### config.mk
export PLATFORM = asap7
export DESIGN_NAME = reg_file_param_flat
export DESIGN_NICKNAME = d
export VERILOG_FILES = /design/src/rtl/reg_file_param_if.sv /design/src/rtl/reg_file_param.sv /design/src/flat_wrapper.sv
export SDC_FILE = /design/constraint.sdc
export NUM_CORES = 1
export LEC_CHECK = 0
export BUFFER_PORTS_ARGS = -buffer_cell BUFx2_ASAP7_75t_R
export CAP_MARGIN = 40
export CORE_UTILIZATION = 45
export CORNER = BC
export CTS_CLUSTER_SIZE = 25
export DETAILED_ROUTE_END_ITERATION = 10
export REMOVE_ABC_BUFFERS = 1
export SETUP_SLACK_MARGIN = 5.0
export SLEW_MARGIN = 20
export SYNTH_ARGS = -nofsm -noshare
export SYNTH_HDL_FRONTEND = slang
export SYNTH_SLANG_ARGS = --single-unit
### constraint.sdc
# times in ps, capacitances in fF
create_clock -name clk -period 190 [get_ports clk]
set_clock_uncertainty 10 [all_clocks]
set_input_delay 9.5 -clock clk [delete_from_list [all_inputs] [get_ports clk]]
set_output_delay 9.5 -clock clk [all_outputs]
set_load 1 [all_outputs]
### src/rtl/reg_file_param_if.sv
// Bus bundle for reg_file_param: write port, two read ports, clear control,
// status and FSM state visibility.
//
// Protocol: a write is taken at the rising edge where we=1 and clr_busy=0.
// It is discarded while clr_busy=1. A clear request is taken at the rising
// edge where clr_req=1 and the clear FSM is idle. It is ignored while a sweep
// or its done cycle is in progress. Read data is combinational from raddr1/2.
interface reg_file_param_if #(
    parameter int DATA_W = 8,
    parameter int ADDR_W = 3
);
    logic                     we;
    logic [ADDR_W-1:0]        waddr;
    logic [DATA_W-1:0]        wdata;
    logic [ADDR_W-1:0]        raddr1;
    logic [ADDR_W-1:0]        raddr2;
    logic [DATA_W-1:0]        rdata1;
    logic [DATA_W-1:0]        rdata2;
    logic                     clr_req;
    logic                     clr_busy;
    logic                     clr_done;
    logic [(2**ADDR_W)-1:0]   dirty;
    logic [1:0]               clr_state;  // 0=IDLE, 1=SWEEP, 2=DONE

    modport master (
        output we, waddr, wdata, raddr1, raddr2, clr_req,
        input  rdata1, rdata2, clr_busy, clr_done, dirty, clr_state
    );

    modport slave (
        input  we, waddr, wdata, raddr1, raddr2, clr_req,
        output rdata1, rdata2, clr_busy, clr_done, dirty, clr_state
    );
endinterface

### src/rtl/reg_file_param.sv
// Parameterised register file with two combinational read ports, one write
// port, optional hardwired-zero register 0, optional write-to-read
// forwarding, per-entry dirty bits and a sequential clear sweep.
module reg_file_param #(
    parameter int DATA_W  = 8,
    parameter int ADDR_W  = 3,
    parameter int ZERO_R0 = 0,
    parameter int BYPASS  = 1
) (
    input logic clk,
    input logic rst_n,
    reg_file_param_if.slave bus
);
    localparam int DEPTH = 2 ** ADDR_W;

    typedef enum logic [1:0] {
        IDLE  = 2'd0,
        SWEEP = 2'd1,
        DONE  = 2'd2
    } clr_state_t;

    clr_state_t         state_q;
    clr_state_t         state_d;
    logic [ADDR_W-1:0]  ptr_q;
    logic [DATA_W-1:0]  regs_q [DEPTH];
    logic [DEPTH-1:0]   dirty_q;
    logic               wr_acc;
    logic               ptr_last;
    logic [DATA_W-1:0]  rd1;
    logic [DATA_W-1:0]  rd2;

    // A write lands only outside the sweep; register 0 is read-only when
    // hardwired to zero, so such writes also leave dirty[0] alone.
    assign wr_acc   = bus.we && (state_q != SWEEP) &&
                      !((ZERO_R0 != 0) && (bus.waddr == '0));
    assign ptr_last = (ptr_q == ADDR_W'(DEPTH - 1));

    // Register array: async zero, sweep clears one entry per cycle, else write.
    always_ff @(posedge clk or negedge rst_n) begin
        if (!rst_n) begin
            for (int i = 0; i < DEPTH; i++) regs_q[i] <= '0;
        end else if (state_q == SWEEP) begin
            regs_q[ptr_q] <= '0;
        end else if (wr_acc) begin
            regs_q[bus.waddr] <= bus.wdata;
        end
    end

    // Dirty bits follow the same accept/sweep rules as the array.
    always_ff @(posedge clk or negedge rst_n) begin
        if (!rst_n) begin
            dirty_q <= '0;
        end else if (state_q == SWEEP) begin
            dirty_q[ptr_q] <= 1'b0;
        end else if (wr_acc) begin
            dirty_q[bus.waddr] <= 1'b1;
        end
    end

    // Sweep pointer: restarts at 0 on each accepted request, stops at DEPTH-1.
    always_ff @(posedge clk or negedge rst_n) begin
        if (!rst_n) begin
            ptr_q <= '0;
        end else if (state_q == IDLE && bus.clr_req) begin
            ptr_q <= '0;
        end else if (state_q == SWEEP) begin
            ptr_q <= ptr_last ? '0 : ptr_q + 1'b1;
        end
    end

    // Clear FSM state register.
    always_ff @(posedge clk or negedge rst_n) begin
        if (!rst_n) state_q <= IDLE;
        else        state_q <= state_d;
    end

    // Clear FSM next state; requests outside IDLE are dropped.
    always_comb begin
        state_d = state_q;
        case (state_q)
            IDLE:    if (bus.clr_req) state_d = SWEEP;
            SWEEP:   if (ptr_last)    state_d = DONE;
            DONE:    state_d = IDLE;
            default: state_d = IDLE;
        endcase
    end

    // Read ports: array lookup, optional same-cycle forwarding, r0 forced to 0.
    always_comb begin
        rd1 = regs_q[bus.raddr1];
        rd2 = regs_q[bus.raddr2];
        if ((BYPASS != 0) && wr_acc && (bus.waddr == bus.raddr1)) rd1 = bus.wdata;
        if ((BYPASS != 0) && wr_acc && (bus.waddr == bus.raddr2)) rd2 = bus.wdata;
        if ((ZERO_R0 != 0) && (bus.raddr1 == '0)) rd1 = '0;
        if ((ZERO_R0 != 0) && (bus.raddr2 == '0)) rd2 = '0;
    end

    assign bus.rdata1    = rd1;
    assign bus.rdata2    = rd2;
    assign bus.clr_busy  = (state_q == SWEEP);
    assign bus.clr_done  = (state_q == DONE);
    assign bus.dirty     = dirty_q;
    assign bus.clr_state = state_q;
endmodule

### src/flat_wrapper.sv
// flat-port wrapper written by rule: the top's interface ports become plain ports
module reg_file_param_flat 
#(
    parameter int DATA_W  = 8,
    parameter int ADDR_W  = 3,
    parameter int ZERO_R0 = 0,
    parameter int BYPASS  = 1
)
  (clk, rst_n, bus_we, bus_waddr, bus_wdata, bus_raddr1, bus_raddr2, bus_clr_req, bus_rdata1, bus_rdata2, bus_clr_busy, bus_clr_done, bus_dirty, bus_clr_state);
  reg_file_param_if #(.DATA_W(DATA_W), .ADDR_W(ADDR_W)) bus_i ();
  input logic clk;
  input logic rst_n;
  input wire logic [$bits(bus_i.we)-1:0] bus_we;
  input wire logic [$bits(bus_i.waddr)-1:0] bus_waddr;
  input wire logic [$bits(bus_i.wdata)-1:0] bus_wdata;
  input wire logic [$bits(bus_i.raddr1)-1:0] bus_raddr1;
  input wire logic [$bits(bus_i.raddr2)-1:0] bus_raddr2;
  input wire logic [$bits(bus_i.clr_req)-1:0] bus_clr_req;
  output wire logic [$bits(bus_i.rdata1)-1:0] bus_rdata1;
  output wire logic [$bits(bus_i.rdata2)-1:0] bus_rdata2;
  output wire logic [$bits(bus_i.clr_busy)-1:0] bus_clr_busy;
  output wire logic [$bits(bus_i.clr_done)-1:0] bus_clr_done;
  output wire logic [$bits(bus_i.dirty)-1:0] bus_dirty;
  output wire logic [$bits(bus_i.clr_state)-1:0] bus_clr_state;
  assign bus_i.we = bus_we;
  assign bus_i.waddr = bus_waddr;
  assign bus_i.wdata = bus_wdata;
  assign bus_i.raddr1 = bus_raddr1;
  assign bus_i.raddr2 = bus_raddr2;
  assign bus_i.clr_req = bus_clr_req;
  assign bus_rdata1 = bus_i.rdata1;
  assign bus_rdata2 = bus_i.rdata2;
  assign bus_clr_busy = bus_i.clr_busy;
  assign bus_clr_done = bus_i.clr_done;
  assign bus_dirty = bus_i.dirty;
  assign bus_clr_state = bus_i.clr_state;
  reg_file_param #(.DATA_W(DATA_W), .ADDR_W(ADDR_W), .ZERO_R0(ZERO_R0), .BYPASS(BYPASS)) u_core (.clk(clk), .rst_n(rst_n), .bus(bus_i));
endmodule
# Word level (Yosys, flattened, before mapping)

Index checks and enable logic that the tools add are counted.

Flip-flop bits (word level): 77
Output and inout port bits: 28
Bits of input ports: 21

Multiplexer cells: 27
Eq/ne operators: 8
Bitwise logic cells: 9
Add/sub/neg operators: 1
Reductions and logical operators: 12
$lt $le $gt $ge: 10

Operators with widths:

| cell                | count |
|---|---|
| $mux 64             | 2 |
| $mux 8              | 10 |
| $and 64x64->64      | 1 |
| $bwmux 64           | 1 |
| $not 64->64         | 1 |
| $bmux 8 s3          | 2 |
| $demux 8 s3         | 2 |
| $ge 4x4->1 const B  | 4 |
| $not 3->4           | 4 |
| $mux 3              | 3 |
| $and 8x8->8         | 1 |
| $logic_and 1x1->1   | 8 |
| $lt 3x4->1 const B  | 2 |
| $lt 4x1->1 const B  | 2 |
| $not 8->8           | 1 |
| $or 8x8->8          | 1 |
| $demux 1 s3         | 2 |
| $eq 3x3->1          | 2 |
| $ge 3x1->1 const B  | 2 |
| $mux 2              | 2 |
| $ne 2x1->1 const B  | 2 |
| $pmux 2 s2          | 1 |
| $reduce_bool 2->1   | 2 |
| $add 3x1->3 const B | 1 |
| 7 further kinds     | 8 |

# Logic depth before layout (Yosys ltp)

Gate-level depths: netlist (run 1).

Word-level depth: 8
Depth in mapped cells: 6
Depth with buffers taken out: 4

# Least setup slack after synthesis (run 1)

OpenSTA, ideal clock, no wires.

Kind: reg2reg
Start: register u_core.state_q[0] (netlist: u_core.bus.clr_state[0])
End: register u_core.regs_q[0] in the netlist's numbering
Setup time: 15.0 ps
Stages on the path, launching flop included: 5
Path buffers: 1
Slack: 15.8 ps
Arrival time: 149.3 ps
Required time: 165.0 ps
Path through: DFFASRHQNx1 BUFx2 OA21x2 OAI22x1 AO32x1

Word-level cells in the longest chain between the ends: 3

Ends and longest elaborated chain:

| what                               | RTL line             | text |
|---|---|---|
| start, declared                    | reg_file_param.sv:22 | `clr_state_t state_q;` |
| start signal, assigned             | reg_file_param.sv:74 | `else state_q <= state_d;` |
| $ne 2x1->1                         | reg_file_param.sv:34 | `assign wr_acc = bus.we && (state_q != SWEEP) &&` |
| $logic_and 1x1->1                  | reg_file_param.sv:34 |  |
| $reduce_bool 2->1 (no source line) | n/a                  |  |
| end signal, assigned by index      | reg_file_param.sv:45 | `regs_q[bus.waddr] <= bus.wdata;` |
| end, declared                      | reg_file_param.sv:25 | `logic [DATA_W-1:0] regs_q [DEPTH];` |

Parallel ways exist; a longest one is shown, timed or not.
A chain may end at the register's enable or synchronous reset.

# Worst setup path in the final report (run 1)

Start: register u_core.state_q[1] (netlist: u_core.bus.clr_state[1])
End: output port bus_rdata2[6]

Word-level cells in the longest chain between the ends: 4

Ends and longest elaborated chain:

| what              | RTL line             | text |
|---|---|---|
| $ne 2x1->1        | reg_file_param.sv:34 |  |
| $logic_and 1x1->1 | reg_file_param.sv:34 |  |
| $logic_and 1x1->1 | reg_file_param.sv:93 | `if ((BYPASS != 0) && wr_acc && (bus.waddr == bus.raddr2)) rd2 = bus.wdata;` |
| $mux 8            | reg_file_param.sv:93 |  |
| end, declared     | flat_wrapper.sv:20   | `output wire logic [$bits(bus_i.rdata2)-1:0] bus_rdata2;` |

No other way between the ends.

==> results.json, run 1 <==
{
  "first_global_vias": 5198,
  "cp_data_required_time_ps": 171,
  "avgSynthCellArea_um2": 0.140,
  "finalHoldViolCount": 0,
  "antenna_cells": 0,
  "p_leak_nw": 44.8,
  "initial_core_util": 0.455,
  "status": "complete, but fails checks",
  "power_density_nw_per_um2": 30500,
  "numCtsBuffers": 9,
  "max_freq_ghz": 4.38,
  "grt_max_degree": 31,
  "dr.pass1.iters": 4,
  "crit_fanout": 5,
  "timing.final.crit_period_ps": 228,
  "setup_viol": 24,
  "synth_area_leader_cell": "DFFASRHQNx1",
  "synth-seq-cells": 77,
  "synthArstFlopShare": 1.00,
  "viasPerCell": 7.55,
  "synth-simple-area-share": 0.185,
  "grtUsageTotal": 0.113,
  "die_h_um": 14.8,
  "postRouteAntennaNets": 0,
  "cts_tree": "built",
  "synth_cells": 525,
  "vdd_drop_max_v": 0.00557,
  "synthXorXnorAreaFrac": 0.0135,
  "yosys_warnings": 1,
  "cts.sinks": 77,
  "core_um2": 162,
  "dieArea_um2": 219,
  "gp_congestion": 0.600,
  "setup_ws_ps": -38.2,
  "synthTopCellsByArea": "DFFASRHQNx1 40%, OA211x2 11%, AO22x1 8.6%",
  "synth_comb_area_leader": "compound AO/OA/AOI/OAI gates",
  "wl_per_cell_um": 2.52,
  "synth_fa_ha_area_frac": 0,
  "clockRootBuffer": "BUFx4",
  "fin_cells": 783,
  "wirelength_um": 1980,
  "final_cell_mix": "84 x INVx1, 77 x DFFASRHQNx1, 77 x TIEHIx1, 68 x OA211x2, 66 x NAND2x1",
  "final_common_cell": "INVx1",
  "crit_path_top_delay_cell": "DFFASRHQNx1",
  "period_share": 1.20,
  "clockBufferDepth": 2,
  "hp-class": "in -> reg",
  "ys_seq_area_frac": 0.396,
  "path_cells": "INVx5 -> OA211x2 -> BUFx6f -> AND3x1 -> AO31x2 -> BUFx3",
  "num_vias": 5913,
  "cp_data_arrival_time_ps": 209,
  "synth_compound_area_frac": 0.305,
  "end_kind": "output pin",
  "grt_first_pass_wirelength_um": 2940,
  "io_pins": 49,
  "criticalPathCategory": "reg -> out",
  "htreeDepth": 3,
  "dp_slack_ps": 1.95,
  "synth_area_um2": 73.6,
  "max_cap_violations": 0,
  "drive_gt1_frac": 0.360,
  "num_rows": 47,
  "clkLatencyLatePin_ps": 48,
  "die_w_um": 14.8,
  "ff2ff_path_depth": 6,
  "synth.distinct_cells": 33,
  "hold_depth": 4,
  "cpPeakStageDelay_ps": 54,
  "fin_nets": 706,
  "synth_ff_type": "DFFASRHQNx1",
  "rsz0062_at_grt": "true",
  "synth_top_cell_area_share": 0.396,
  "clkTransAtPathRegs_ps": 17,
  "areaGrowthSynthToFinish_pct": 18.8,
  "dp_hpwl_um": 1360,
  "io_buffers": 48,
  "overflow": 0,
  "drc": 0,
  "drv_slew": 0,
  "tightestPinTransition_ps": 92.8,
  "violations": "setup timing",
  "slew_headroom": 0.710,
  "dp.cells": 737,
  "cp-start-kind": "flip-flop",
  "drt-initial-drc-count": 151
}
[final timing paths]
path,slack [ps],start,endpoint
worst min register to register,29,u_core.bus.dirty[3],u_core.bus.dirty[3]
worst max register to register,-3,u_core.bus.clr_state[0],u_core.regs_q[2]
worst min-delay path,2,bus_wdata[6],u_core.regs_q[46]
min in group asynchronous,3,rst_n,u_core.regs_q[55]
max in group asynchronous,128,rst_n,u_core.regs_q[41]
worst max-delay path,-38,u_core.bus.clr_state[1],bus_rdata2[6]
[kinds of logic after synthesis]
group / count (synthesis)
buf+inv: 119
flops: 77
xor+xnor: 6
compound gates: 171
simple gates: 151
other cells: 1
[repair_timing]
action | CTS | global route
endpoints found under the hold margin | 94 | 0
gates resized for setup | 18 | 9
gates cloned | 1 | 0
setup buffers | 5 | 2
pin swaps | 9 | 8
setup endpoints to repair | 48 | 59
hold buffers | 24 | 0
[Yosys cell counts, types with 9 or more instances]
master	instances
OR3x1	37
OA21x2	12
AO22x1	48
INVx1	84
AO31x2	16
NAND2x1	66
OA211x2	68
BUFx2	14
DFFASRHQNx1	77
NOR2x1	9
AND3x1	19
[registers in the layout, indices dropped and copies added, names as in the netlist]
name / count
u_core.bus.clr_state: 2
u_core.regs_q: 64
u_core.bus.dirty: 8
u_core.ptr_q: 3
[power breakdown]
group	switching [mW]	internal (mW)
logic	0.624	0.623
clock network	0.209	0.232
registers	0.173	0.809
[stage by stage]
step	cell area [um2]	power, mW	utilization	hold WS [ps]	TNS (ps)
after floorplan	73.4	1.83	-	-17.4	-14.2
after global placement	82.4	2.13	0.510	15.8	0
after detailed placement	82.4	2.15	0.510	15.8	0
after CTS	87.0	2.64	0.538	0.235	-587
after global routing	87.5	2.75	0.541	0.507	-762
final	87.5	2.67	0.541	2.40	-589
[layer usage]
layer  routed length (um)  up-vias  GRT usage
M5                     42        0     0.0267
M2                    721     3355      0.255
M7                      0        -          0
M4                    213       35     0.0273
M6                      0        0          0
M1                      -     2107          -
M3                   1000      416      0.237
[worst max-delay path: cells and delay by family, from the launching register on]
family	cells	cell delay, ps
buffers and inverters	3	38
DFF	1	54
AOI/OAI and AO/OA	2	47
and+or+nand+nor	1	19
[area by class of cell]
class,count,area [um2]
timing repair buffer,106,9.03
multi-input combinational,328,37.5
tie,77,3.37
clock buffer,15,1.82
fill,872,74.2
inverter,86,3.86
sequential,77,29.2
tap,94,2.74
Power figures use the tool's default switching activity.
==> run 2, diff against run 1 <==
HOLD_SLACK_MARGIN = 15.0   (was unset)
==> run 2 against run 1 <==
Effect of this change: the run still ends with setup timing unresolved; power grew 0.63%; clock-buffer cell count unchanged; final area rose by 1.9%; sequential cell count is the same; setup slack got worse by 0.89 ps; sequential power is essentially flat; fmax shrank 0.39%; via count increased by 0.81%; sequential share of layout area is 0.63 points lower; critical path depth unchanged; routed wire length grew 0.71%; critical endpoint unchanged; largest power group unchanged.
==> results.json, run 2 (synthesized netlist as in run 1, its figures left out) <==
{
  "clockRootBuffer": "BUFx4",
  "p_int_mw": 1.68,
  "cp_data_required_time_ps": 171,
  "first_global_vias": 5290,
  "gp_congestion": 0.600,
  "final_area_um2": 89.2,
  "antenna_cells": 0,
  "timing.final.crit_period_ps": 229,
  "dp_hpwl_um": 1360,
  "num_rows": 47,
  "wirelength_um": 1990,
  "drv_slew": 0,
  "setup_viol": 24,
  "sw_frac_of_total": 0.375,
  "dp.cells": 737,
  "grtUsageTotal": 0.114,
  "fin_nets": 729,
  "initial_core_util": 0.455,
  "final_cell_mix": "84 x INVx1, 82 x BUFx2, 77 x DFFASRHQNx1, 77 x TIEHIx1, 68 x OA211x2",
  "vdd_drop_max_v": 0.00559,
  "die_w_um": 14.8,
  "rsz0062_at_grt": "true",
  "fin_cells": 806,
  "viasPerCell": 7.40,
  "violations": "setup timing",
  "switchingPower_mw": 1.01,
  "clkLatencyLatePin_ps": 48,
  "io_pins": 49,
  "cp-start-kind": "flip-flop",
  "period_share": 1.21,
  "num_vias": 5961,
  "setup_ws_ps": -39.1,
  "max_cap_violations": 0,
  "core_um2": 162,
  "finalPower_mw": 2.69,
  "tightestPinTransition_ps": 90.4,
  "max_freq_ghz": 4.37,
  "clockBufferDepth": 2,
  "fin_util": 0.551,
  "cts.sinks": 77,
  "dr.pass1.iters": 4,
  "clkTransAtPathRegs_ps": 17,
  "postPlaceCellArea_um2": 82.4,
  "top_register": "u_core.regs_q",
  "status": "complete, but fails checks",
  "largest_reg_flops": 64,
  "overflow": 0,
  "p_comb_frac": 0.470,
  "final_common_cell": "INVx1",
  "slew_headroom": 0.718,
  "cp_data_arrival_time_ps": 210,
  "wl_per_cell_um": 2.47,
  "numCtsBuffers": 9,
  "p_leak_nw": 45.8,
  "cts_tree": "built",
  "io_buffers": 48,
  "end_kind": "output pin",
  "power_density_nw_per_um2": 30100,
  "postRouteAntennaNets": 0,
  "power_frac_seq": 0.366,
  "die_h_um": 14.8,
  "crit_fanout": 5,
  "dieArea_um2": 219,
  "drive_gt1_frac": 0.381,
  "htreeDepth": 3,
  "criticalPathCategory": "reg -> out",
  "drt-initial-drc-count": 152,
  "finalHoldViolCount": 0,
  "drc": 0,
  "clock_power_share": 0.164,
  "hp-class": "in -> async",
  "areaGrowthSynthToFinish_pct": 21.1,
  "grt_first_pass_wirelength_um": 2970,
  "grt_max_degree": 31
}
[run 2: cell types whose count changed in the layout (fill, tap and decap cells not counted), sizes merged]
cell,change
BUF,+23
[run 2: power by group through the flow]
stage | combinational [mW] | sequential [mW] | clock, mW
floorplan | 0.826 | 1.00 | 0
global placement | 1.14 | 0.997 | 0
detailed placement | 1.15 | 1.00 | 0
CTS | 1.24 | 0.981 | 0.442
global route | 1.32 | 0.994 | 0.461
finish | 1.26 | 0.982 | 0.442
[run 2: area by class of cell]
class | instances | area [um2]
sequential | 77 | 29.2
fill | 874 | 72.6
timing repair buffer | 129 | 10.7
multi-input combinational | 328 | 37.5
tie | 77 | 3.37
clock buffer | 15 | 1.82
tap | 94 | 2.74
inverter | 86 | 3.86
[run 2: what timing repair did]
action	in CTS	in global routing
hold buffers	48	0
setup buffers	5	2
endpoints found under the setup margin	48	67
pin swaps	9	8
cloned	1	0
resized for setup	18	9
hold endpoints to repair	137	0
[run 2: final timing paths]
path / slack, ps / end / depth (start not counted) / start
worst max-delay path: -39 / bus_rdata2[6] / 6 / u_core.bus.clr_state[1]
worst min-delay path: 14 / u_core.regs_q[55] / 6 / rst_n
worst max register to register: -3 / u_core.regs_q[2] / 6 / u_core.bus.clr_state[0]
worst min register to register: 29 / u_core.bus.dirty[3] / 1 / u_core.bus.dirty[3]
max in group asynchronous: 126 / u_core.regs_q[41] / 6 / rst_n
min in group clk: 17 / u_core.bus.dirty[0] / 5 / bus_waddr[2]
[run 2: metal layers]
layer  vias up  routed length (um)  global-route usage
M6           0                   0                   0
M4          41                 216              0.0262
M7           -                   0                   0
M2        3365                 722               0.257
M5           0                  44              0.0269
M3         402                1010               0.242
M1        2153                   -                   -
[run 2: stage by stage]
stage | worst slack (ps) | setup TNS [ps] | hold slack, ps
final | -39.1 | -590 | 14.4
after global placement | 4.56 | 0 | 15.8
after global routing | -45.2 | -761 | 15.0
after CTS | -39.3 | -587 | 15.9
after floorplan | -0.593 | -14.2 | -17.4
after detailed placement | 1.95 | 0 | 15.8
[run 2: critical path, stage by stage (launching register included)]
cell and delay (ps):
DFFASRHQNx1 54, INVx5 9, OA211x2 28, BUFx6f 17
AND3x1 19, AO31x2 19, BUFx3 13
